Note: the PDK is modified. The flow below ran on ASAP7 with modified .lib files, in which the cells' delays, pin capacitances and power were randomly rescaled. The results are therefore not those of the original ASAP7. The other PDK files (.lef, .gds, wire RC) are unchanged.

[src/rtl/mips_fetch_unit.sv]
// MIPS fetch stage: owns the PC, a single-outstanding req/ack fetch to instruction memory,
// the held instruction register and a retired-instruction counter.
module mips_fetch_unit #(
    parameter int unsigned        ADDR_W   = 32,
    parameter logic [ADDR_W-1:0]  RESET_PC = 32'h0000_0000
) (
    input  logic              clk,
    input  logic              rst_n,
    output logic              imem_req,
    output logic [ADDR_W-1:0] imem_addr,
    input  logic              imem_ack,
    input  logic [31:0]       imem_rdata,
    output logic              instr_valid,
    output logic [31:0]       instr,
    output logic [5:0]        op,
    output logic [5:0]        Funct,
    output logic [ADDR_W-1:0] pc,
    output logic [ADDR_W-1:0] pc_plus4,
    input  logic              Branch,
    input  logic              Jump,
    input  logic              Zero,
    input  logic              instr_done,
    input  logic              stall,
    output logic [31:0]       retire_cnt
);

    typedef enum logic [0:0] {StFetch, StExec} state_e;

    localparam logic [ADDR_W-1:0] ResetPcAligned = {RESET_PC[ADDR_W-1:2], 2'b00};
    localparam logic [ADDR_W-1:0] PcStep         = ADDR_W'(4);

    state_e            state_q;
    logic [ADDR_W-1:0] pc_q;
    logic [ADDR_W-1:0] pc_d;
    logic [31:0]       instr_q;
    logic              instr_valid_q;
    logic [31:0]       retire_cnt_q;

    logic [ADDR_W-1:0] pc_inc;
    logic [ADDR_W-1:0] branch_off;
    logic [ADDR_W-1:0] jump_tgt;
    logic              retire;

    assign pc_inc = pc_q + PcStep;
    assign retire = (state_q == StExec) && instr_done && !stall;

    // Next PC; Jump outranks a taken branch. Jump keeps the upper bits of pc + 4.
    always_comb begin
        branch_off     = {{(ADDR_W - 18){instr_q[15]}}, instr_q[15:0], 2'b00};
        jump_tgt       = pc_inc;
        jump_tgt[27:0] = {instr_q[25:0], 2'b00};
        pc_d           = pc_inc;
        if (Jump) begin
            pc_d = jump_tgt;
        end else if (Branch && Zero) begin
            pc_d = pc_inc + branch_off;
        end
    end

    always_ff @(posedge clk or negedge rst_n) begin
        if (!rst_n) begin
            state_q       <= StFetch;
            pc_q          <= ResetPcAligned;
            instr_q       <= '0;
            instr_valid_q <= 1'b0;
            retire_cnt_q  <= '0;
        end else begin
            unique case (state_q)
                StFetch: begin
                    if (imem_ack) begin
                        instr_q       <= imem_rdata;
                        instr_valid_q <= 1'b1;
                        state_q       <= StExec;
                    end
                end
                StExec: begin
                    if (retire) begin
                        pc_q          <= pc_d;
                        retire_cnt_q  <= retire_cnt_q + 32'd1;
                        instr_valid_q <= 1'b0;
                        state_q       <= StFetch;
                    end
                end
                default: state_q <= StFetch;
            endcase
        end
    end

    // Request is gated by rst_n so it drops the instant reset is asserted.
    assign imem_req    = rst_n && (state_q == StFetch);
    assign imem_addr   = pc_q;
    assign pc          = pc_q;
    assign pc_plus4    = pc_inc;
    assign instr       = instr_q;
    assign instr_valid = instr_valid_q;
    assign op          = instr_q[31:26];
    assign Funct       = instr_q[5:0];
    assign retire_cnt  = retire_cnt_q;

endmodule

[config.mk]
export PLATFORM = asap7
export DESIGN_NAME = mips_fetch_unit
export DESIGN_NICKNAME = d
export VERILOG_FILES = /design/src/rtl/mips_fetch_unit.sv
export SDC_FILE = /design/constraint.sdc
export NUM_CORES = 1
export LEC_CHECK = 0
export BUFFER_PORTS_ARGS = -buffer_cell BUFx2_ASAP7_75t_R
export CAP_MARGIN = 20
export CORE_ASPECT_RATIO = 0.7
export CORE_UTILIZATION = 61
export CORNER = WC
export DETAILED_ROUTE_END_ITERATION = 10
export HOLD_SLACK_MARGIN = 15.0
export PLACE_DENSITY = 0.95
export SETUP_SLACK_MARGIN = 15.0
export SLEW_MARGIN = 20
export SYNTH_ARGS = -nofsm -noshare
export SYNTH_HDL_FRONTEND = slang
export SYNTH_SLANG_ARGS = --single-unit
export WC_NLDM_LIB_FILES = /design/modified/asap7sc7p5t_AO_RVT_SS_nldm_211120.lib /design/modified/asap7sc7p5t_INVBUF_RVT_SS_nldm_220122.lib /design/modified/asap7sc7p5t_OA_RVT_SS_nldm_211120.lib /design/modified/asap7sc7p5t_SIMPLE_RVT_SS_nldm_211120.lib /design/modified/asap7sc7p5t_SEQ_RVT_SS_nldm_220123.lib
[constraint.sdc]
# times in ps, capacitances in fF
create_clock -name clk -period 1685 [get_ports clk]
set_input_delay 84.25 -clock clk [delete_from_list [all_inputs] [get_ports clk]]
set_output_delay 84.25 -clock clk [all_outputs]
set_load 0.5 [all_outputs]
[asap7_excerpts/config.mk]
# From asap7/config.mk (excerpt)
# The design's config.mk overrides what is set with ?=.
export DONT_USE_CELLS          = *x1p*_ASAP7* *xp*_ASAP7*
export DONT_USE_CELLS          += SDF* ICG*
export PLACE_DENSITY ?= 0.60
export MIN_ROUTING_LAYER       ?= M2
export MIN_CLK_ROUTING_LAYER   ?= M4
export MAX_ROUTING_LAYER       ?= M7
[asap7_excerpts/tech.lef]
# From asap7/lef/asap7_tech_1x_201209.lef (excerpt)
LAYER M2
  TYPE ROUTING ;
  DIRECTION HORIZONTAL ;
  WIDTH 0.018 ;
  PITCH 0.045 0.036 ;
END M2
LAYER M3
  TYPE ROUTING ;
  DIRECTION VERTICAL ;
  PITCH 0.036 ;
  WIDTH 0.018 ;
END M3
LAYER M4
  TYPE ROUTING ;
  DIRECTION HORIZONTAL ;
  PITCH 0.048 ;
  WIDTH 0.024 ;
END M4
LAYER M5
  TYPE ROUTING ;
  DIRECTION VERTICAL ;
  PITCH 0.048 ;
  WIDTH 0.024 ;
END M5
LAYER M6
  TYPE ROUTING ;
  DIRECTION HORIZONTAL ;
  PITCH 0.064 ;
  WIDTH 0.032 ;
END M6
LAYER M7
  TYPE ROUTING ;
  DIRECTION VERTICAL ;
  PITCH 0.064 ;
  WIDTH 0.032 ;
  TYPE ROUTING ;
  DIRECTION VERTICAL ;
END M7
# From asap7/lef/asap7sc7p5t_28_R_1x_220121a.lef (excerpt)
SITE asap7sc7p5t
  CLASS CORE ;
  SIZE 0.054 BY 0.270 ;
END asap7sc7p5t
[asap7_excerpts/setRC.tcl]
# From asap7/setRC.tcl (excerpt)
# kohm/um and fF/um, for estimates until the routed wires are extracted.
set_layer_rc -layer M2 -resistance 4.62311E-02 -capacitance 1.84542E-01
set_layer_rc -layer M3 -resistance 3.63251E-02 -capacitance 1.53955E-01
set_layer_rc -layer M4 -resistance 2.03083E-02 -capacitance 1.89434E-01
set_layer_rc -layer M5 -resistance 1.93005E-02 -capacitance 1.71593E-01
set_layer_rc -layer M6 -resistance 1.18619E-02 -capacitance 1.76146E-01
set_layer_rc -layer M7 -resistance 1.25311E-02 -capacitance 1.47030E-01
set_wire_rc -signal -resistance 3.23151E-02 -capacitance 1.73323E-01
set_wire_rc -clock -resistance 5.13971E-02 -capacitance 1.44549E-01
[asap7_excerpts/modified/cells.lib]
/* modified .lib (not the original values) */
/* Excerpt of the modified library that the flow read. Cells: for some kinds of gate, the type with
   the most total area after synthesis (run 1). It also covers part of the worst setup path after
   layout (run 1). Some of that path's arcs have their delay table, with only the index points near
   the path's slews and loads. Where several tables fit an arc's edges, the slowest sets its delay;
   tables that set no delay on this path are left out. Further tables are examples, with their first
   few index points only. All files have the units and conditions of the first. Everything else is
   left out. */
/* /design/modified/asap7sc7p5t_AO_RVT_SS_nldm_211120.lib (modified) */
library (asap7sc7p5t_AO_RVT_SS_nldm_211120) {
  delay_model : table_lookup;
  capacitive_load_unit (1,ff);
  leakage_power_unit : "1pW";
  time_unit : "1ps";
  voltage_unit : "1V";
  nom_voltage : 0.63;
  lu_table_template (delay_template_7x7_x1) {
    variable_1 : input_net_transition;
    variable_2 : total_output_net_capacitance;
  }
  cell (AO21x1_ASAP7_75t_R) {
    area : 0.08748;
    leakage_power () {
      value : 749.918;
    }
    pin (Y) {
      direction : output;
      function : "(A1 * A2) + (B)";
      timing () {
        related_pin : "A1";
        timing_sense : positive_unate;
        timing_type : combinational;
        cell_rise (delay_template_7x7_x1) {
          index_1 ("5, 10, 20");
          index_2 ("0.72, 1.44");
          values ( \
            "17.4166, 21.1227", \
            "18.3078, 22.0162", \
            "20.0317, 23.7158" \
          );
        }
      }
    }
    pin (A1) {
      direction : input;
      capacitance : 0.653423;
    }
    pin (A2) {
      direction : input;
      capacitance : 0.67088;
    }
    pin (B) {
      direction : input;
      capacitance : 0.672009;
    }
  }
}
/* /design/modified/asap7sc7p5t_INVBUF_RVT_SS_nldm_220122.lib (modified) */
library (asap7sc7p5t_INVBUF_RVT_SS_nldm_211120) {
  lu_table_template (delay_template_7x7_x1) {
    variable_1 : input_net_transition;
    variable_2 : total_output_net_capacitance;
  }
  power_lut_template (power_template_7x7_x1) {
    variable_1 : input_transition_time;
    variable_2 : total_output_net_capacitance;
  }
  cell (BUFx2_ASAP7_75t_R) {
    area : 0.0729;
    leakage_power () {
      value : 848.655;
    }
    pin (Y) {
      direction : output;
      function : "A";
      timing () {
        related_pin : "A";
        timing_sense : positive_unate;
        timing_type : combinational;
        cell_rise (delay_template_7x7_x1) {
          index_1 ("5, 10");
          index_2 ("1.44, 2.88, 5.76");
          values ( \
            "23.4308, 28.5166, 37.7908", \
            "25.252, 30.3606, 39.5393" \
          );
        }
      }
      internal_power () {
        related_pin : "A";
        rise_power (power_template_7x7_x1) {
          index_1 ("5, 10");
          index_2 ("1.44, 2.88");
          values ( \
            "0.120502, 0.12599", \
            "0.118836, 0.124141" \
          );
        }
      }
    }
    pin (A) {
      direction : input;
      capacitance : 0.51663;
    }
  }
  cell (INVx1_ASAP7_75t_R) {
    area : 0.04374;
    leakage_power () {
      value : 622.299;
    }
    pin (Y) {
      direction : output;
      function : "!A";
      timing () {
        related_pin : "A";
        timing_sense : negative_unate;
        timing_type : combinational;
        cell_rise (delay_template_7x7_x1) {
          index_1 ("5, 10");
          index_2 ("0.72, 1.44, 2.88");
          values ( \
            "7.55138, 11.1137, 18.1478", \
            "8.89618, 12.4831, 19.5252" \
          );
        }
      }
    }
    pin (A) {
      direction : input;
      capacitance : 0.706095;
    }
  }
}
/* /design/modified/asap7sc7p5t_OA_RVT_SS_nldm_211120.lib (modified) */
library (asap7sc7p5t_OA_RVT_SS_nldm_211120) {
  lu_table_template (delay_template_7x7_x1) {
    variable_1 : input_net_transition;
    variable_2 : total_output_net_capacitance;
  }
  cell (OA211x2_ASAP7_75t_R) {
    area : 0.11664;
    pin (Y) {
      direction : output;
      function : "(A1 * B * C) + (A2 * B * C)";
      timing () {
        related_pin : "B";
        timing_sense : positive_unate;
        timing_type : combinational;
        when : "(A1 * A2 * C)";
        cell_fall (delay_template_7x7_x1) {
          index_1 ("5, 10, 20, 40, 80");
          index_2 ("1.44, 2.88");
          values ( \
            "62.157, 69.4824", \
            "64.1553, 71.5012", \
            "67.9344, 75.2772", \
            "76.2232, 83.561", \
            "94.1607, 101.305" \
          );
        }
      }
    }
    pin (A1) {
      direction : input;
      capacitance : 0.665201;
    }
    pin (A2) {
      direction : input;
      capacitance : 0.707662;
    }
    pin (B) {
      direction : input;
      capacitance : 0.536465;
    }
    pin (C) {
      direction : input;
      capacitance : 0.551479;
    }
  }
  cell (OA21x2_ASAP7_75t_R) {
    area : 0.10206;
    leakage_power () {
      value : 1572.28;
    }
    pin (Y) {
      direction : output;
      function : "(A1 * B) + (A2 * B)";
    }
    pin (A1) {
      direction : input;
      capacitance : 0.754117;
    }
    pin (A2) {
      direction : input;
      capacitance : 0.798098;
    }
    pin (B) {
      direction : input;
      capacitance : 0.781464;
    }
  }
}
/* /design/modified/asap7sc7p5t_SIMPLE_RVT_SS_nldm_211120.lib (modified) */
library (asap7sc7p5t_SIMPLE_RVT_SS_nldm_211120) {
  lu_table_template (delay_template_7x7_x1) {
    variable_1 : input_net_transition;
    variable_2 : total_output_net_capacitance;
  }
  power_lut_template (power_template_7x7_x1) {
    variable_1 : input_transition_time;
    variable_2 : total_output_net_capacitance;
  }
  cell (AND2x2_ASAP7_75t_R) {
    area : 0.08748;
    leakage_power () {
      value : 971.138;
    }
    pin (Y) {
      direction : output;
      function : "(A * B)";
    }
    pin (A) {
      direction : input;
      capacitance : 0.52357;
    }
    pin (B) {
      direction : input;
      capacitance : 0.573754;
    }
  }
  cell (AND3x4_ASAP7_75t_R) {
    area : 0.20412;
    pin (Y) {
      direction : output;
      function : "(A * B * C)";
      timing () {
        related_pin : "A";
        timing_sense : positive_unate;
        timing_type : combinational;
        cell_rise (delay_template_7x7_x1) {
          index_1 ("80, 160, 320");
          index_2 ("2.88, 5.76");
          values ( \
            "68.432, 76.374", \
            "84.6388, 92.7397", \
            "105.675, 114.534" \
          );
        }
      }
    }
    pin (A) {
      direction : input;
      capacitance : 1.08769;
    }
    pin (B) {
      direction : input;
      capacitance : 1.03854;
    }
    pin (C) {
      direction : input;
      capacitance : 1.07582;
    }
  }
  cell (FAx1_ASAP7_75t_R) {
    area : 0.20412;
    leakage_power () {
      value : 1293.33;
    }
    pin (CON) {
      direction : output;
      function : "(!A * !B) + (!A * !CI) + (!B * !CI)";
      timing () {
        related_pin : "A";
        timing_sense : negative_unate;
        timing_type : combinational;
        cell_rise (delay_template_7x7_x1) {
          index_1 ("5, 10");
          index_2 ("0.72, 1.44, 2.88");
          values ( \
            "24.6705, 32.5628, 48.2149", \
            "26.1116, 34.0281, 49.7176" \
          );
        }
      }
    }
    pin (SN) {
      direction : output;
      function : "(A * B * !CI) + (A * !B * CI) + (!A * B * CI) + (!A * !B * !CI)";
    }
    pin (A) {
      direction : input;
      capacitance : 2.32036;
    }
    pin (B) {
      direction : input;
      capacitance : 2.53888;
    }
    pin (CI) {
      direction : input;
      capacitance : 1.92662;
    }
  }
  cell (NAND2x1_ASAP7_75t_R) {
    area : 0.08748;
    leakage_power () {
      value : 571.144;
    }
    pin (Y) {
      direction : output;
      function : "(!A) + (!B)";
      timing () {
        related_pin : "A";
        timing_sense : negative_unate;
        timing_type : combinational;
        cell_rise (delay_template_7x7_x1) {
          index_1 ("5, 10, 20");
          index_2 ("0.72, 1.44, 2.88");
          values ( \
            "16.6058, 21.8713, 32.1804", \
            "18.4298, 23.7405, 34.0924", \
            "22.3544, 27.6329, 37.9851" \
          );
        }
      }
    }
    pin (A) {
      direction : input;
      capacitance : 1.26711;
    }
    pin (B) {
      direction : input;
      capacitance : 1.26649;
    }
  }
  cell (NOR2x1_ASAP7_75t_R) {
    area : 0.08748;
    leakage_power () {
      value : 1149.65;
    }
    pin (Y) {
      direction : output;
      function : "(!A * !B)";
    }
    pin (A) {
      direction : input;
      capacitance : 1.16585;
    }
    pin (B) {
      direction : input;
      capacitance : 1.18501;
    }
  }
  cell (NOR3x1_ASAP7_75t_R) {
    area : 0.16038;
    pin (Y) {
      direction : output;
      function : "(!A * !B * !C)";
      timing () {
        related_pin : "B";
        timing_sense : negative_unate;
        timing_type : combinational;
        cell_rise (delay_template_7x7_x1) {
          index_1 ("80, 160");
          index_2 ("11.52, 23.04");
          values ( \
            "93.0086, 158.594", \
            "109.184, 174.589" \
          );
        }
      }
    }
    pin (A) {
      direction : input;
      capacitance : 1.53345;
    }
    pin (B) {
      direction : input;
      capacitance : 1.48645;
    }
    pin (C) {
      direction : input;
      capacitance : 1.4305;
    }
  }
  cell (OR3x1_ASAP7_75t_R) {
    area : 0.08748;
    leakage_power () {
      value : 492.713;
    }
    pin (Y) {
      direction : output;
      function : "(A) + (B) + (C)";
    }
    pin (A) {
      direction : input;
      capacitance : 0.697457;
    }
    pin (B) {
      direction : input;
      capacitance : 0.648847;
    }
    pin (C) {
      direction : input;
      capacitance : 0.649508;
    }
  }
  cell (OR5x1_ASAP7_75t_R) {
    area : 0.11664;
    pin (Y) {
      direction : output;
      function : "(A) + (B) + (C) + (D) + (E)";
      timing () {
        related_pin : "A";
        timing_sense : positive_unate;
        timing_type : combinational;
        cell_fall (delay_template_7x7_x1) {
          index_1 ("40, 80, 160, 320");
          index_2 ("5.76, 11.52, 23.04");
          values ( \
            "88.1388, 115.036, 164.733", \
            "96.6918, 123.599, 173.295", \
            "109.77, 137.166, 187.139", \
            "128.355, 156.131, 206.839" \
          );
        }
      }
    }
    pin (A) {
      direction : input;
      capacitance : 0.613484;
    }
    pin (B) {
      direction : input;
      capacitance : 0.552119;
    }
    pin (C) {
      direction : input;
      capacitance : 0.550156;
    }
    pin (D) {
      direction : input;
      capacitance : 0.551782;
    }
    pin (E) {
      direction : input;
      capacitance : 0.599021;
    }
  }
  cell (TIEHIx1_ASAP7_75t_R) {
    area : 0.04374;
    leakage_power () {
      value : 0.699682;
    }
    pin (H) {
      direction : output;
      function : "1";
    }
  }
  cell (XNOR2x2_ASAP7_75t_R) {
    area : 0.16038;
    leakage_power () {
      value : 1475.98;
    }
    pin (Y) {
      direction : output;
      function : "(A * B) + (!A * !B)";
      timing () {
        related_pin : "B";
        timing_sense : negative_unate;
        timing_type : combinational;
        when : "!A";
        cell_fall (delay_template_7x7_x1) {
          index_1 ("80, 160");
          index_2 ("5.76, 11.52");
          values ( \
            "75.3314, 89.2824", \
            "85.8248, 99.693" \
          );
        }
      }
      internal_power () {
        related_pin : "B";
        when : "!A";
        rise_power (power_template_7x7_x1) {
          index_1 ("5, 10, 20");
          index_2 ("1.44, 2.88, 5.76");
          values ( \
            "0.201157, 0.204027, 0.206805", \
            "0.199317, 0.202126, 0.204915", \
            "0.197501, 0.200327, 0.203129" \
          );
        }
      }
    }
    pin (A) {
      direction : input;
      capacitance : 1.13676;
    }
    pin (B) {
      direction : input;
      capacitance : 1.08208;
    }
  }
}
/* /design/modified/asap7sc7p5t_SEQ_RVT_SS_nldm_220123.lib (modified) */
library (asap7sc7p5t_SEQ_RVT_SS_nldm_220123) {
  lu_table_template (delay_template_7x7) {
    variable_1 : input_net_transition;
    variable_2 : total_output_net_capacitance;
  }
  power_lut_template (passive_power_template_7x1) {
    variable_1 : input_transition_time;
  }
  cell (DFFASRHQNx1_ASAP7_75t_R) {
    area : 0.37908;
    leakage_power () {
      value : 2923.2;
    }
    pin (QN) {
      direction : output;
      function : "IQN";
      timing () {
        related_pin : "CLK";
        timing_sense : non_unate;
        timing_type : rising_edge;
        cell_fall (delay_template_7x7) {
          index_1 ("40, 80");
          index_2 ("11.52, 23.04");
          values ( \
            "123.804, 166.245", \
            "131.892, 174.295" \
          );
        }
      }
    }
    pin (CLK) {
      direction : input;
      capacitance : 0.559837;
      internal_power () {
        when : "(!D * !RESETN * !SETN * !QN)";
        rise_power (passive_power_template_7x1) {
          index_1 ("5, 10, 20");
          values ( \
            "0.146465, 0.14538, 0.143662" \
          );
        }
      }
    }
    pin (D) {
      direction : input;
      capacitance : 0.680876;
    }
    pin (RESETN) {
      direction : input;
      capacitance : 0.908192;
    }
    pin (SETN) {
      direction : input;
      capacitance : 1.32407;
    }
    ff (IQN,IQNN) {
      clear : "!SETN";
      clocked_on : "CLK";
      next_state : "!D";
      preset : "!RESETN";
    }
  }
}
# results with the modified .lib
## After elaboration in Yosys (flattened, before gate mapping)

Index checks and enable logic that the tools add are counted.

- Logic and storage cells: 27
- Input port bits: 40
- Output and inout port bits: 174
- Flip-flop bits (word level): 98

- Bitwise operators: 1
- Equal/unequal tests: 2
- Multiplexer cells: 8
- $add $sub $neg: 3
- Reduce and logical (&&, ||, !) cells: 8

Operator list:

| kind | count |
|---|---|
| $mux 32 | 2 |
| $add 32x1->32 const B | 1 |
| $add 32x3->32 const B | 1 |
| $add 32x32->32 | 1 |
| $reduce_and 2->1 | 3 |
| $logic_and 1x1->1 | 4 |
| $mux 1 | 4 |
| $pmux 1 s2 | 2 |
| $ne 2x1->1 const B | 1 |
| $ne 2x2->1 const B | 1 |
| $logic_not 1->1 | 1 |
| $not 1->1 | 1 |

## Depth between registers and ports, before layout

Gate-level depths: netlist (run 1).

- Word-level depth: 4
- Gate-level depth with buffers: 15
- Gate-level depth less buffers: 15

## Least setup slack after synthesis (run 1)

OpenSTA, ideal clock, no wires.

- Kind: reg-to-reg
- Start: reg pc_q[2] (netlist: imem_addr[2])
- End: reg pc_q[19] (netlist: imem_addr[19])
- Setup time: 10.0 ps
- Slack: 807.8 ps
- Arrival time: 867.2 ps
- Buffers on the path: 1
- Stages on the path, launching flop included: 16
- Required time: 1675.0 ps
- Cell sequence: DFFASRHQNx1 -> BUFx2 -> XNOR2x2 -> FAx1 -> FAx1 -> AND2x2 -> OA211x2 -> OR3x1 -> OR5x1 -> AO211x2 -> AO211x2 -> NAND2x2 -> AND4x1 -> NOR2x1 -> OA211x2 -> OA31x2

- Word-level cells in the longest chain between the ends: 4

RTL lines:

| element | RTL line | text |
|---|---|---|
| start, declared | 33 | `logic [ADDR_W-1:0] pc_q;` |
| start signal, assigned | 63 | `pc_q <= ResetPcAligned;` |
| start signal, assigned | 78 | `pc_q <= pc_d;` |
| $add 32x3->32 (*) | 44 | `assign pc_inc = pc_q + PcStep;` |
| $add 32x32->32 | 56 | `pc_d = pc_inc + branch_off;` |
| $mux 32 (*) | 55 | `end else if (Branch && Zero) begin` |
| $mux 32 (*) | 53 | `if (Jump) begin` |

Every way passes the cells marked *; elsewhere a longest branch is shown, timed or not.
A chain may end at the register's enable or synchronous reset.

## Worst setup path after layout (run 1)

- Start: reg pc_q[2] (netlist: imem_addr[2])
- End: reg pc_q[28] (netlist: imem_addr[28])

- Word-level cells in the longest chain between the ends: 4

RTL lines:

| element | RTL line |
|---|---|
| $add 32x3->32 (*) | 44 |
| $add 32x32->32 | 56 |
| $mux 32 | 55 |
| $mux 32 (*) | 53 |

Marked as above.

## Cells and area after synthesis (run 1), for the excerpt's cell types

Instances and area:

| cell | count | area of all instances (µm²) |
|---|---|---|
| DFFASRHQNx1 | 96 | 36.392 |
| XNOR2x2 | 68 | 10.906 |
| BUFx2 | 96 | 6.998 |
| AO21x1 | 69 | 6.036 |
| NOR2x1 | 64 | 5.599 |
| INVx1 | 117 | 5.118 |
| OR3x1 | 54 | 4.724 |
| OA21x2 | 41 | 4.184 |
| AND2x2 | 42 | 3.674 |
| NAND2x1 | 39 | 3.412 |
| OA211x2 | 17 | 1.983 |
| OR5x1 | 14 | 1.633 |
| NOR3x1 | 7 | 1.123 |
| FAx1 | 2 | 0.408 |
| AND3x4 | 1 | 0.204 |
| TIEHIx1 | 1 | 0.044 |
| types not in the excerpt (43) | 251 | 32.105 |
| total | 979 | 124.542 |

## Cell delays on the worst setup path of the routed design (run 1)

Loads are pin plus wire capacitance. Wire resistance can move a delay away from a plain table lookup.

- Kind: reg-to-reg
- Clock arrival at the launching flip-flop: 101.0 ps

Arcs:

| cell | timing arc | transitions | wire delay to the input (ps) | input transition (ps) | load capacitance (fF) | cell delay (ps) | output arrival (ps) |
|---|---|---|---|---|---|---|---|
| DFFASRHQNx1 | CLK->QN | rise->fall | 0.0 | 56.8 | 14.58 | 136.7 | 237.7 |
| OR5x1 | A->Y | fall->fall | 3.8 | 131.1 | 9.50 | 121.1 | 362.6 |
| NOR3x1 | B->Y | fall->rise | 2.8 | 107.0 | 13.49 | 108.3 | 473.8 |
| AND3x4 | A->Y | rise->rise | 3.5 | 196.0 | 5.26 | 95.9 | 573.1 |
| AND3x1 | B->Y | rise->rise | 0.8 | 43.0 | 7.87 | 109.3 | 683.2 |
| XNOR2x2 | B->Y | rise->fall | 0.4 | 148.8 | 6.74 | 86.4 | 770.0 |
| AND3x1 | C->Y | fall->fall | 0.7 | 42.9 | 0.89 | 42.8 | 813.5 |
| OA22x2 | B1->Y | fall->fall | 0.1 | 22.5 | 0.59 | 48.0 | 861.5 |
| OA211x2 | B->Y | fall->fall | 0.0 | 17.5 | 2.09 | 70.2 | 931.8 |
| AND3x2 | C->Y | fall->fall | 0.2 | 33.2 | 1.97 | 45.5 | 977.4 |
| OR4x1 | D->Y | fall->fall | 0.1 | 26.5 | 0.64 | 52.2 | 1029.8 |
| OA211x2 | B->Y | fall->fall | 0.1 | 21.1 | 0.71 | 64.7 | 1094.5 |

- Arrival time: 1094.5 ps
- Required time: 1780.4 ps
- Slack: 685.9 ps

# results with the modified .lib
==> results.sh, run 1 <==
export IMPL_vias=10300
export IMPL_fmax_ghz=1.00
export IMPL_root_buffer="BUFx4"
export IMPL_grt_first_pass_wirelength_um=4630
export IMPL_yosys_warnings=1
export IMPL_syn_area_um2=125
export IMPL_use_m2_pct=32.4
export IMPL_critPathMaxFanout=14
export IMPL_routed_wl_um=3030
export IMPL_grt_pass1_vias=9183
export IMPL_io_buffers=207
export IMPL_worst_slack_ps=686
export IMPL_synthFlopType="DFFASRHQNx1"
export IMPL_leakagePower_nw=767
export IMPL_hpwl_um=2250
export IMPL_grt_max_degree=60
export IMPL_ir_worst_vdd_uv=1030
export IMPL_setup_tns_final_ps=0
export IMPL_cts_tree="done"
export IMPL_postCtsResizedCells=0
export IMPL_cp_data_arrival_time_ps=1095
export IMPL_worst_pin_slew_ps=252
export IMPL_core_um2=197
export IMPL_cts_buffers_inserted=9
export IMPL_finalSetupViolCount=0
export IMPL_wl_per_cell_um=2.30
export IMPL_fin_crit_ps=999
export IMPL_placed_area_um2=137
export IMPL_skew_ps=11.1
export IMPL_hp_class="input port to flip-flop"
export IMPL_synth_adder_area_share_pct=0.433
export IMPL_drc=0
export IMPL_finalNonFillerCells=1314
export IMPL_holdPathEnd="state_q"
export IMPL_critPathCaptureType="flip-flop"
export IMPL_synth_compound_area_share_pct=23.2
export IMPL_synth_seq_cells=96
export IMPL_grt_use_m4_pct=6.07
export IMPL_worstSetupPathType="flip-flop to flip-flop"
export IMPL_clkSinkCount=96
export IMPL_area_growth_pct=14.5
export IMPL_initial_core_util_pct=63.1
export IMPL_slew_viol_final=0
export IMPL_min_path_cells=2
export IMPL_rsz0062_at_grt="no"
export IMPL_use_m3_pct=25.2
export IMPL_top_usage_layer="M2"
export IMPL_r2r_setup_slack_ps=686
export IMPL_avgSynthCellArea_um2=0.127
export IMPL_timing_rr_start="imem_addr[2]"
export IMPL_io_pins=214
export IMPL_dr_pass1_iters=4
export IMPL_grt_total_usage_pct=13.4
export IMPL_slew_headroom_pct=21.2
export IMPL_required_ps=1780
export IMPL_die_area_um2=266
export IMPL_antennaDiodeCount=0
export IMPL_ys_types=59
export IMPL_design_area_um2=143
export IMPL_die_h_um=14.0
export IMPL_final_layout_size_suffix_gt1_share_pct=41.8
export IMPL_postRouteAntennaNets=0
export IMPL_syn_inst=979
export IMPL_overflow=0
export IMPL_cap_violations=0
export IMPL_drtIter0Drc=296
export IMPL_dpl_worst_slack_ps=708
export IMPL_hold_viol=0
export IMPL_std_cell_rows=43
export IMPL_layout_common_cells="243 x BUFx2, 117 x INVx1, 96 x DFFASRHQNx1, 96 x TIEHIx1, 69 x AO21x1"
export IMPL_rr_worst_depth=11
export IMPL_finalCritPeriodShare_pct=59.3
export IMPL_mostFrequentLayoutCell="BUFx2"
export IMPL_synth_xor_area_share_pct=9.28
export IMPL_cts_setup_buffers=0
export IMPL_async_reset_ff_share_pct=100
export IMPL_htreeDepth=3
export IMPL_place_inst=1263
export IMPL_min_from="imem_ack"
export IMPL_clk_latency_ps=104
export IMPL_nets=1265
export IMPL_cellPowerDensity_nw_per_um2=2090
export IMPL_die_x_um=19.1
export IMPL_path_clk_slew_ps=61
export IMPL_start_kind="flip-flop"
export IMPL_gp_congestion=0.627
export IMPL_cts_buffer_depth=2
export IMPL_synth_comb_area_leader="simple AND/OR/NAND/NOR gates"
export IMPL_avgViaCountPerCell=7.87
export IMPL_synth_simple_area_share_pct=25.3
export IMPL_status="finished clean"
export IMPL_synth_seq_area_share_pct=29.2
export IMPL_r2r_end="imem_addr[28]"
[synth_stat cells (all sizes together), types with 4 or more instances]
| cell | count | area share, % |
|---|---|---|
| AND3 | 17 | 1.3 |
| BUF | 116 | 8.0 |
| OA22 | 6 | 0.70 |
| INV | 126 | 4.5 |
| AOI211 | 8 | 1.1 |
| OR3 | 55 | 3.9 |
| AO221 | 15 | 1.8 |
| XNOR2 | 69 | 8.9 |
| DFFASRHQN | 96 | 29 |
| OA21 | 41 | 3.4 |
| OR4 | 36 | 3.0 |
| OR5 | 14 | 1.3 |
| AO211 | 4 | 0.75 |
| NOR3 | 7 | 0.90 |
| NAND3 | 4 | 0.62 |
| OR2 | 20 | 1.5 |
| OAI21 | 28 | 2.6 |
| NOR2 | 64 | 4.5 |
| AND5 | 7 | 0.66 |
| AND4 | 16 | 1.3 |
| AO32 | 6 | 0.56 |
| AND2 | 44 | 3.2 |
| AO31 | 5 | 0.94 |
| AOI21 | 15 | 1.4 |
| OA211 | 17 | 1.6 |
| OA31 | 9 | 1.6 |
| NAND2 | 42 | 3.1 |
| AO21 | 70 | 4.9 |
[through the flow]
step           hold WS (ps)  utilization [%]  power, mW
2_1_floorplan          63.6                -      0.226
3_3_place_gp           73.8             69.5      0.256
3_5_place_dp           75.5             69.5      0.259
4_1_cts                22.3             71.9      0.296
5_1_grt                16.2             72.2      0.310
6_report               23.3             72.2      0.298
[timing repair]
item / in CTS / in global routing
hold buffers: 33 / 0
endpoints found under the hold margin: 69 / 0
endpoints found under the setup margin: 0 / 0
[worst max-delay path, cell delays in order (launching register included)]
cell,delay [ps]
DFFASRHQNx1,137
OR5x1,121
NOR3x1,108
AND3x4,96
AND3x1,109
XNOR2x2,86
AND3x1,43
OA22x2,48
OA211x2,70
AND3x2,45
OR4x1,52
OA211x2,65
[registers in the layout (all words and copies together), names as in the netlist]
register / flops
imem_addr: 30
retire_cnt: 32
instr: 32
instr_valid: 1
state_q: 1
[cell families (layout without fill, tap and decap cells)]
group	after synthesis	in the layout
AOI/OAI and AO/OA	238	238
xor gates and xnor gates	72	72
adders and majority gates	3	3
buffers and inverters	242	391
DFF	96	96
other	2	102
and+or+nand+nor	326	326
[where the power goes]
group | total [mW] | switching (mW) | internal [mW]
clock network | 0.0360 | 0.0263 | 0.00961
registers | 0.0729 | 0.0285 | 0.0442
logic | 0.190 | 0.114 | 0.0754
[per-layer routing]
layer	part of all wire, %	wire length [um]
M3	46	1380
M2	33	1000
M4	18	559
M6	0.20	6
M5	2.5	77
M7	0	0
[cell type report]
type	instances	area, um^2
tap	86	2.51
clock inverter	7	1.47
clock buffer	9	0.919
timing repair buffer	249	18.7
sequential	96	36.4
multi-input combinational	639	72.5
inverter	126	5.64
tie	102	4.46
fill	947	54.9
[worst max path at each step]
stage	start	end	slack, ps	cells after the start
4_1_cts	imem_addr[2]	imem_addr[28]	699	11
6_report	imem_addr[2]	imem_addr[28]	686	11
3_3_place_gp	imem_addr[2]	imem_addr[28]	727	11
2_1_floorplan	imem_addr[2]	imem_addr[19]	808	15
5_1_grt	imem_addr[2]	imem_addr[28]	672	11
3_5_place_dp	imem_addr[2]	imem_addr[28]	708	11
(Power assumes the default switching activity.)
==> run 2, diff against run 1 <==
--- a/config.mk
+++ b/config.mk
@@ -5,14 +5,15 @@
 export SDC_FILE = /design/constraint.sdc
 export NUM_CORES = 1
 export LEC_CHECK = 0
+export ABC_AREA = 1
 export BUFFER_PORTS_ARGS = -buffer_cell BUFx2_ASAP7_75t_R
 export CAP_MARGIN = 20
 export CORE_ASPECT_RATIO = 0.7
-export CORE_UTILIZATION = 61
+export CORE_UTILIZATION = 57
 export CORNER = WC
 export DETAILED_ROUTE_END_ITERATION = 10
 export HOLD_SLACK_MARGIN = 15.0
-export PLACE_DENSITY = 0.95
+export PLACE_DENSITY = 0.91
 export SETUP_SLACK_MARGIN = 15.0
 export SLEW_MARGIN = 20
 export SYNTH_ARGS = -nofsm -noshare
==> constraint.sdc (replaced) <==
# times in ps, capacitances in fF
create_clock -name clk -period 940 [get_ports clk]
set_input_delay 47 -clock clk [delete_from_list [all_inputs] [get_ports clk]]
set_output_delay 47 -clock clk [all_outputs]
set_load 0.5 [all_outputs]
# results with the modified .lib
==> results.sh, run 2 <==
export IMPL_status="finished clean"
export IMPL_path_clk_slew_ps=55
export IMPL_nets=1470
export IMPL_cts_buffers_inserted=9
export IMPL_power_frac_clock_pct=8.0
export IMPL_postRouteAntennaNets=0
export IMPL_gp_congestion=0.634
export IMPL_p_seq_share_pct=18.2
export IMPL_design_area_um2=152
export IMPL_slew_headroom_pct=24.1
export IMPL_place_inst=1415
export IMPL_fin_crit_ps=811
export IMPL_switchingPower_mw=0.503
export IMPL_rr_worst_depth=17
export IMPL_die_x_um=19.8
export IMPL_cts_tree="done"
export IMPL_dpl_worst_slack_ps=156
export IMPL_die_area_um2=285
export IMPL_grt_first_pass_wirelength_um=5230
export IMPL_cap_violations=0
export IMPL_internal_power_mw=0.298
export IMPL_rsz0062_at_grt="no"
export IMPL_ys_types=43
export IMPL_clkSinkCount=96
export IMPL_dr_pass1_iters=4
export IMPL_timing_rr_start="imem_addr[2]"
export IMPL_initial_core_util_pct=58.5
export IMPL_synthTopCellsByArea="DFFASRHQNx1 29%, AOI21x1 12%, NOR2x1 9.6%, INVx1 8.9%, XOR2x2 7.3%"
export IMPL_power_total_mw=0.802
export IMPL_mostFrequentLayoutCell="BUFx2"
export IMPL_avgSynthCellArea_um2=0.116
export IMPL_register_area_um2=36.4
export IMPL_worst_slack_ps=129
export IMPL_worstSetupStartpoint="imem_addr[2]"
export IMPL_critPathMaxFanout=16
export IMPL_synthFlopType="DFFASRHQNx1"
export IMPL_io_buffers=207
export IMPL_finalNonFillerCells=1523
export IMPL_ir_worst_vdd_uv=1910
export IMPL_drtIter0Drc=282
export IMPL_critPathCaptureType="flip-flop"
export IMPL_r2r_end="imem_addr[27]"
export IMPL_synth_most_common_cell="INVx1"
export IMPL_wl_per_cell_um=2.25
export IMPL_synth_area_leader_cell="DFFASRHQNx1"
export IMPL_hold_viol=0
export IMPL_finalSetupViolCount=0
export IMPL_root_buffer="BUFx4"
export IMPL_worstSetupEndpoint="imem_addr[27]"
export IMPL_cts_buffer_depth=2
export IMPL_leakagePower_nw=882
export IMPL_htreeDepth=3
export IMPL_hp_class="input port to flip-flop"
export IMPL_grt_max_degree=42
export IMPL_cellPowerDensity_nw_per_um2=5270
export IMPL_start_kind="flip-flop"
export IMPL_r2r_setup_slack_ps=129
export IMPL_placed_area_um2=143
export IMPL_async_reset_ff_share_pct=100
export IMPL_finalCritPeriodShare_pct=86.3
export IMPL_vias=11000
export IMPL_area_growth_pct=20.7
export IMPL_syn_area_um2=126
export IMPL_grt_pass1_vias=9966
export IMPL_required_ps=1020
export IMPL_setup_tns_final_ps=0
export IMPL_syn_inst=1089
export IMPL_clk_latency_ps=105
export IMPL_utilization_pct=70.7
export IMPL_sw_frac_of_total_pct=62.7
export IMPL_die_h_um=14.4
export IMPL_slew_viol_final=0
export IMPL_postCtsResizedCells=0
export IMPL_fill_cells=967
export IMPL_hpwl_um=2550
export IMPL_yosys_warnings=1
export IMPL_core_um2=215
export IMPL_cp_data_arrival_time_ps=890
export IMPL_grt_total_usage_pct=14.4
export IMPL_hold_slack_ps=17.5
export IMPL_skew_ps=12.7
export IMPL_synth_top_cell_area_share_pct=28.9
export IMPL_drc=0
export IMPL_min_path_cells=4
export IMPL_multi_input_area_um2=71.9
export IMPL_final_layout_size_suffix_gt1_share_pct=33.7
export IMPL_worst_pin_slew_ps=243
export IMPL_std_cell_rows=45
export IMPL_comb_power_share_pct=73.8
export IMPL_synth_seq_area_share_pct=28.9
export IMPL_synth_seq_cells=96
export IMPL_layout_common_cells="306 x BUFx2, 255 x INVx1, 138 x NOR2x1"
export IMPL_routed_wl_um=3420
export IMPL_avgViaCountPerCell=7.23
export IMPL_io_pins=214
export IMPL_worstSetupPathType="flip-flop to flip-flop"
export IMPL_fmax_ghz=1.23
export IMPL_overflow=0
export IMPL_antennaDiodeCount=0
export IMPL_ys_top_cells_by_count="256 x INVx1, 138 x NOR2x1, 133 x AOI21x1"
## run 2: power by group through the flow
stage               Combinational (mW)  Clock (mW)  Sequential (mW)
global route                     0.617      0.0666            0.147
CTS                              0.582      0.0639            0.144
finish                           0.592      0.0645            0.146
global placement                 0.559           0            0.144
floorplan                        0.464           0            0.133
detailed placement               0.567           0            0.145
## run 2: repair_timing
action                    in CTS  in global routing
setup buffers                  0                  0
hold buffers                  86                  6
hold endpoints to repair      87                  6
## run 2: area by class of cell
cell class / count / area share, %
clock buffer: 9 / 0.604
clock inverter: 7 / 1.18
inverter: 260 / 7.52
multi-input combinational: 650 / 47.2
sequential: 96 / 23.9
tap: 90 / 1.73
tie: 102 / 2.93
timing repair buffer: 309 / 14.9
## run 2: cells by family after synthesis
group	count (synthesis)	synth area share, %
AOI/OAI and AO/OA	300	27.5
xor gates and xnor gates	59	7.51
adders and majority gates	4	0.532
buffers and inverters	341	14.0
DFF	96	28.9
other	2	0.0694
and+or+nand+nor	287	21.5
## run 2: critical path: stages, from the launching register on
cell and delay (ps):
DFFASRHQNx1 104, NOR2x2 41, NAND2x2 80, NOR3x2 99, NAND2x1 87, NAND2x1 55, XOR2x2 65, NOR2x1 40
AND2x2 59, AOI21x1 25, INVx1 25, NAND2x1 28, AOI21x1 13, INVx1 12, AOI21x1 10, INVx1 14
AOI21x1 13, INVx2 11
## run 2: layer usage
layer	global-route usage, %	up-vias	wire length (um)
M1	-	3930	-
M2	33.9	5770	1070
M3	27.6	1137	1570
M4	5.98	169	662
M5	3.09	6	110
M6	0	2	1
M7	0	-	1
## run 2: worst min-delay path by stage
| stage | endpoint | slack, ps | start |
|---|---|---|---|
| after floorplan | imem_addr[10] | 26 | rst_n |
| after global placement | retire_cnt[16] | 63 | retire_cnt[16] |
| after detailed placement | retire_cnt[16] | 63 | retire_cnt[16] |
| after CTS | instr[13] | 16 | imem_rdata[13] |
| after global routing | instr[18] | 15 | imem_rdata[18] |
| final | instr[18] | 18 | imem_rdata[18] |
==> run 3, diff against run 2 <==
--- a/config.mk
+++ b/config.mk
@@ -13,7 +13,7 @@
 export CORNER = WC
 export DETAILED_ROUTE_END_ITERATION = 10
 export HOLD_SLACK_MARGIN = 15.0
-export PLACE_DENSITY = 0.91
+export PLACE_DENSITY = 0.84
 export SETUP_SLACK_MARGIN = 15.0
 export SLEW_MARGIN = 20
 export SYNTH_ARGS = -nofsm -noshare
# results with the modified .lib
==> results.sh, run 3 (synthesis results as in run 2) <==
export IMPL_nets=1471
export IMPL_layout_common_cells="302 x BUFx2, 255 x INVx1, 138 x NOR2x1"
export IMPL_io_pins=214
export IMPL_hold_viol=0
export IMPL_cpMostUsedCell="AOI21x1"
export IMPL_gp_congestion=0.637
export IMPL_worst_pin_slew_ps=239
export IMPL_critPathCaptureType="flip-flop"
export IMPL_start_kind="flip-flop"
export IMPL_leakagePower_nw=895
export IMPL_slew_headroom_pct=25.2
export IMPL_final_layout_size_suffix_gt1_share_pct=33.8
export IMPL_clkSinkCount=96
export IMPL_std_cell_rows=45
export IMPL_rr_worst_depth=17
export IMPL_cts_buffers_inserted=9
export IMPL_path_buf_inv=4
export IMPL_comb_power_share_pct=73.9
export IMPL_area_growth_pct=21.2
export IMPL_skew_ps=11.2
export IMPL_status="finished clean"
export IMPL_cp_cell_sequence="NOR2x2 -> NAND2x2 -> NOR3x2 -> NAND2x1 -> NAND2x1 -> XOR2x2 -> NOR2x1 -> AND2x2 -> AOI21x1 -> INVx1 -> NAND2x1 -> AOI21x1 -> INVx1 -> AOI21x1 -> INVx1 -> AOI21x1 -> INVx2"
export IMPL_hp_class="input port to flip-flop"
export IMPL_p_seq_share_pct=18.2
export IMPL_mostFrequentLayoutCell="BUFx2"
export IMPL_switchingPower_mw=0.495
export IMPL_hold_slack_ps=15.6
export IMPL_overflow=0
export IMPL_wl_per_cell_um=2.18
export IMPL_finalSetupViolCount=0
export IMPL_use_m3_pct=24.9
export IMPL_worst_slack_ps=140
export IMPL_finalNonFillerCells=1524
export IMPL_root_buffer="BUFx4"
export IMPL_power_total_mw=0.795
export IMPL_core_um2=215
export IMPL_critPathMaxFanout=16
export IMPL_grt_pass1_vias=9569
export IMPL_crit_slowest_cell="DFFASRHQNx1"
export IMPL_dpl_worst_slack_ps=165
export IMPL_postRouteAntennaNets=0
export IMPL_required_ps=1017
export IMPL_hpwl_um=2560
export IMPL_routed_wl_um=3320
export IMPL_initial_core_util_pct=58.5
export IMPL_worstSetupPathType="flip-flop to flip-flop"
export IMPL_slew_viol_final=0
export IMPL_drc=0
export IMPL_grt_max_degree=65
export IMPL_fin_crit_ps=800
export IMPL_grt_use_m4_pct=7.01
export IMPL_setup_tns_final_ps=0
export IMPL_cp_slowest_stage_delay_ps=102
export IMPL_internal_power_mw=0.299
export IMPL_cts_setup_buffers=0
export IMPL_path_depth=17
export IMPL_sw_frac_of_total_pct=62.3
export IMPL_antennaDiodeCount=0
export IMPL_cts_buffer_depth=2
export IMPL_dr_pass1_iters=4
export IMPL_grt_first_pass_wirelength_um=5000
export IMPL_finalCritPeriodShare_pct=85.1
export IMPL_power_frac_clock_pct=7.9
export IMPL_critPathTopFamily="simple AND/OR/NAND/NOR gates"
export IMPL_place_inst=1414
export IMPL_ir_worst_vdd_uv=1790
export IMPL_cellPowerDensity_nw_per_um2=5210
export IMPL_path_clk_slew_ps=57
export IMPL_die_h_um=14.4
export IMPL_clk_latency_ps=102
export IMPL_drtIter0Drc=247
export IMPL_cts_tree="done"
export IMPL_die_x_um=19.8
export IMPL_fmax_ghz=1.25
export IMPL_use_m2_pct=33.5
export IMPL_top_usage_layer="M2"
export IMPL_avgViaCountPerCell=7.06
export IMPL_min_path_cells=4
export IMPL_cap_violations=0
export IMPL_cp_data_arrival_time_ps=877
export IMPL_grt_total_usage_pct=13.8
export IMPL_htreeDepth=3
export IMPL_rsz0062_at_grt="no"
export IMPL_vias=10800
export IMPL_die_area_um2=285
export IMPL_io_buffers=207
[run 3: cell types whose count changed in the layout (fill, tap and decap cells not counted)]
cell and delta:
BUFx3 +1, BUFx16f +3, INVx5 -1, CKINVDCx5p33 -1, BUFx12f +1, INVx3 +1, INVx6 +2, BUFx2 -4
CKINVDCx8 -1
[run 3: what timing repair did]
action | CTS | global route
endpoints found under the hold margin | 94 | 40
hold buffers | 79 | 11
gates resized for setup | 0 | 0
[run 3: worst min-delay path, stage by stage]
cell and delay [ps]:
BUFx2 23, BUFx2 26, BUFx2 25, AO21x1 22
[run 3: layout make-up]
class	count	area [um^2]
sequential	96	36.4
multi-input combinational	650	71.9
clock inverter	7	1.36
clock buffer	9	0.919
tap	90	2.62
fill	1097	62.5
timing repair buffer	310	23.6
tie	102	4.46
inverter	260	11.4
[run 3: layer usage]
layer | up-vias | wire [um]
M7 | - | 0
M6 | 0 | 1
M5 | 4 | 92
M4 | 157 | 628
M3 | 1036 | 1470
M2 | 5630 | 1130
M1 | 3932 | -
[run 3: worst paths after layout]
| check | slack, ps | to | startpoint |
|---|---|---|---|
| min | 16 | instr[27] | imem_rdata[27] |
| max reg2reg | 140 | imem_addr[27] | imem_addr[2] |
| min in group asynchronous | 31 | instr[4] | rst_n |
| max in group asynchronous | 706 | instr[1] | rst_n |
| min reg2reg | 65 | retire_cnt[16] | retire_cnt[16] |
| max | 140 | imem_addr[27] | imem_addr[2] |
[run 3: power groups by stage]
stage | sequential (mW) | combinational [mW] | clock (mW)
final | 0.145 | 0.588 | 0.0625
after global routing | 0.147 | 0.615 | 0.0650
after CTS | 0.144 | 0.578 | 0.0624
after detailed placement | 0.145 | 0.566 | 0
after global placement | 0.144 | 0.560 | 0
after floorplan | 0.133 | 0.464 | 0
[run 3: per-stage QoR]
stage	util, %	cell area (um^2)
3_3_place_gp	66.3	143
4_1_cts	70.0	151
2_1_floorplan	-	130
6_report	70.9	153
5_1_grt	70.9	153
3_5_place_dp	66.3	143
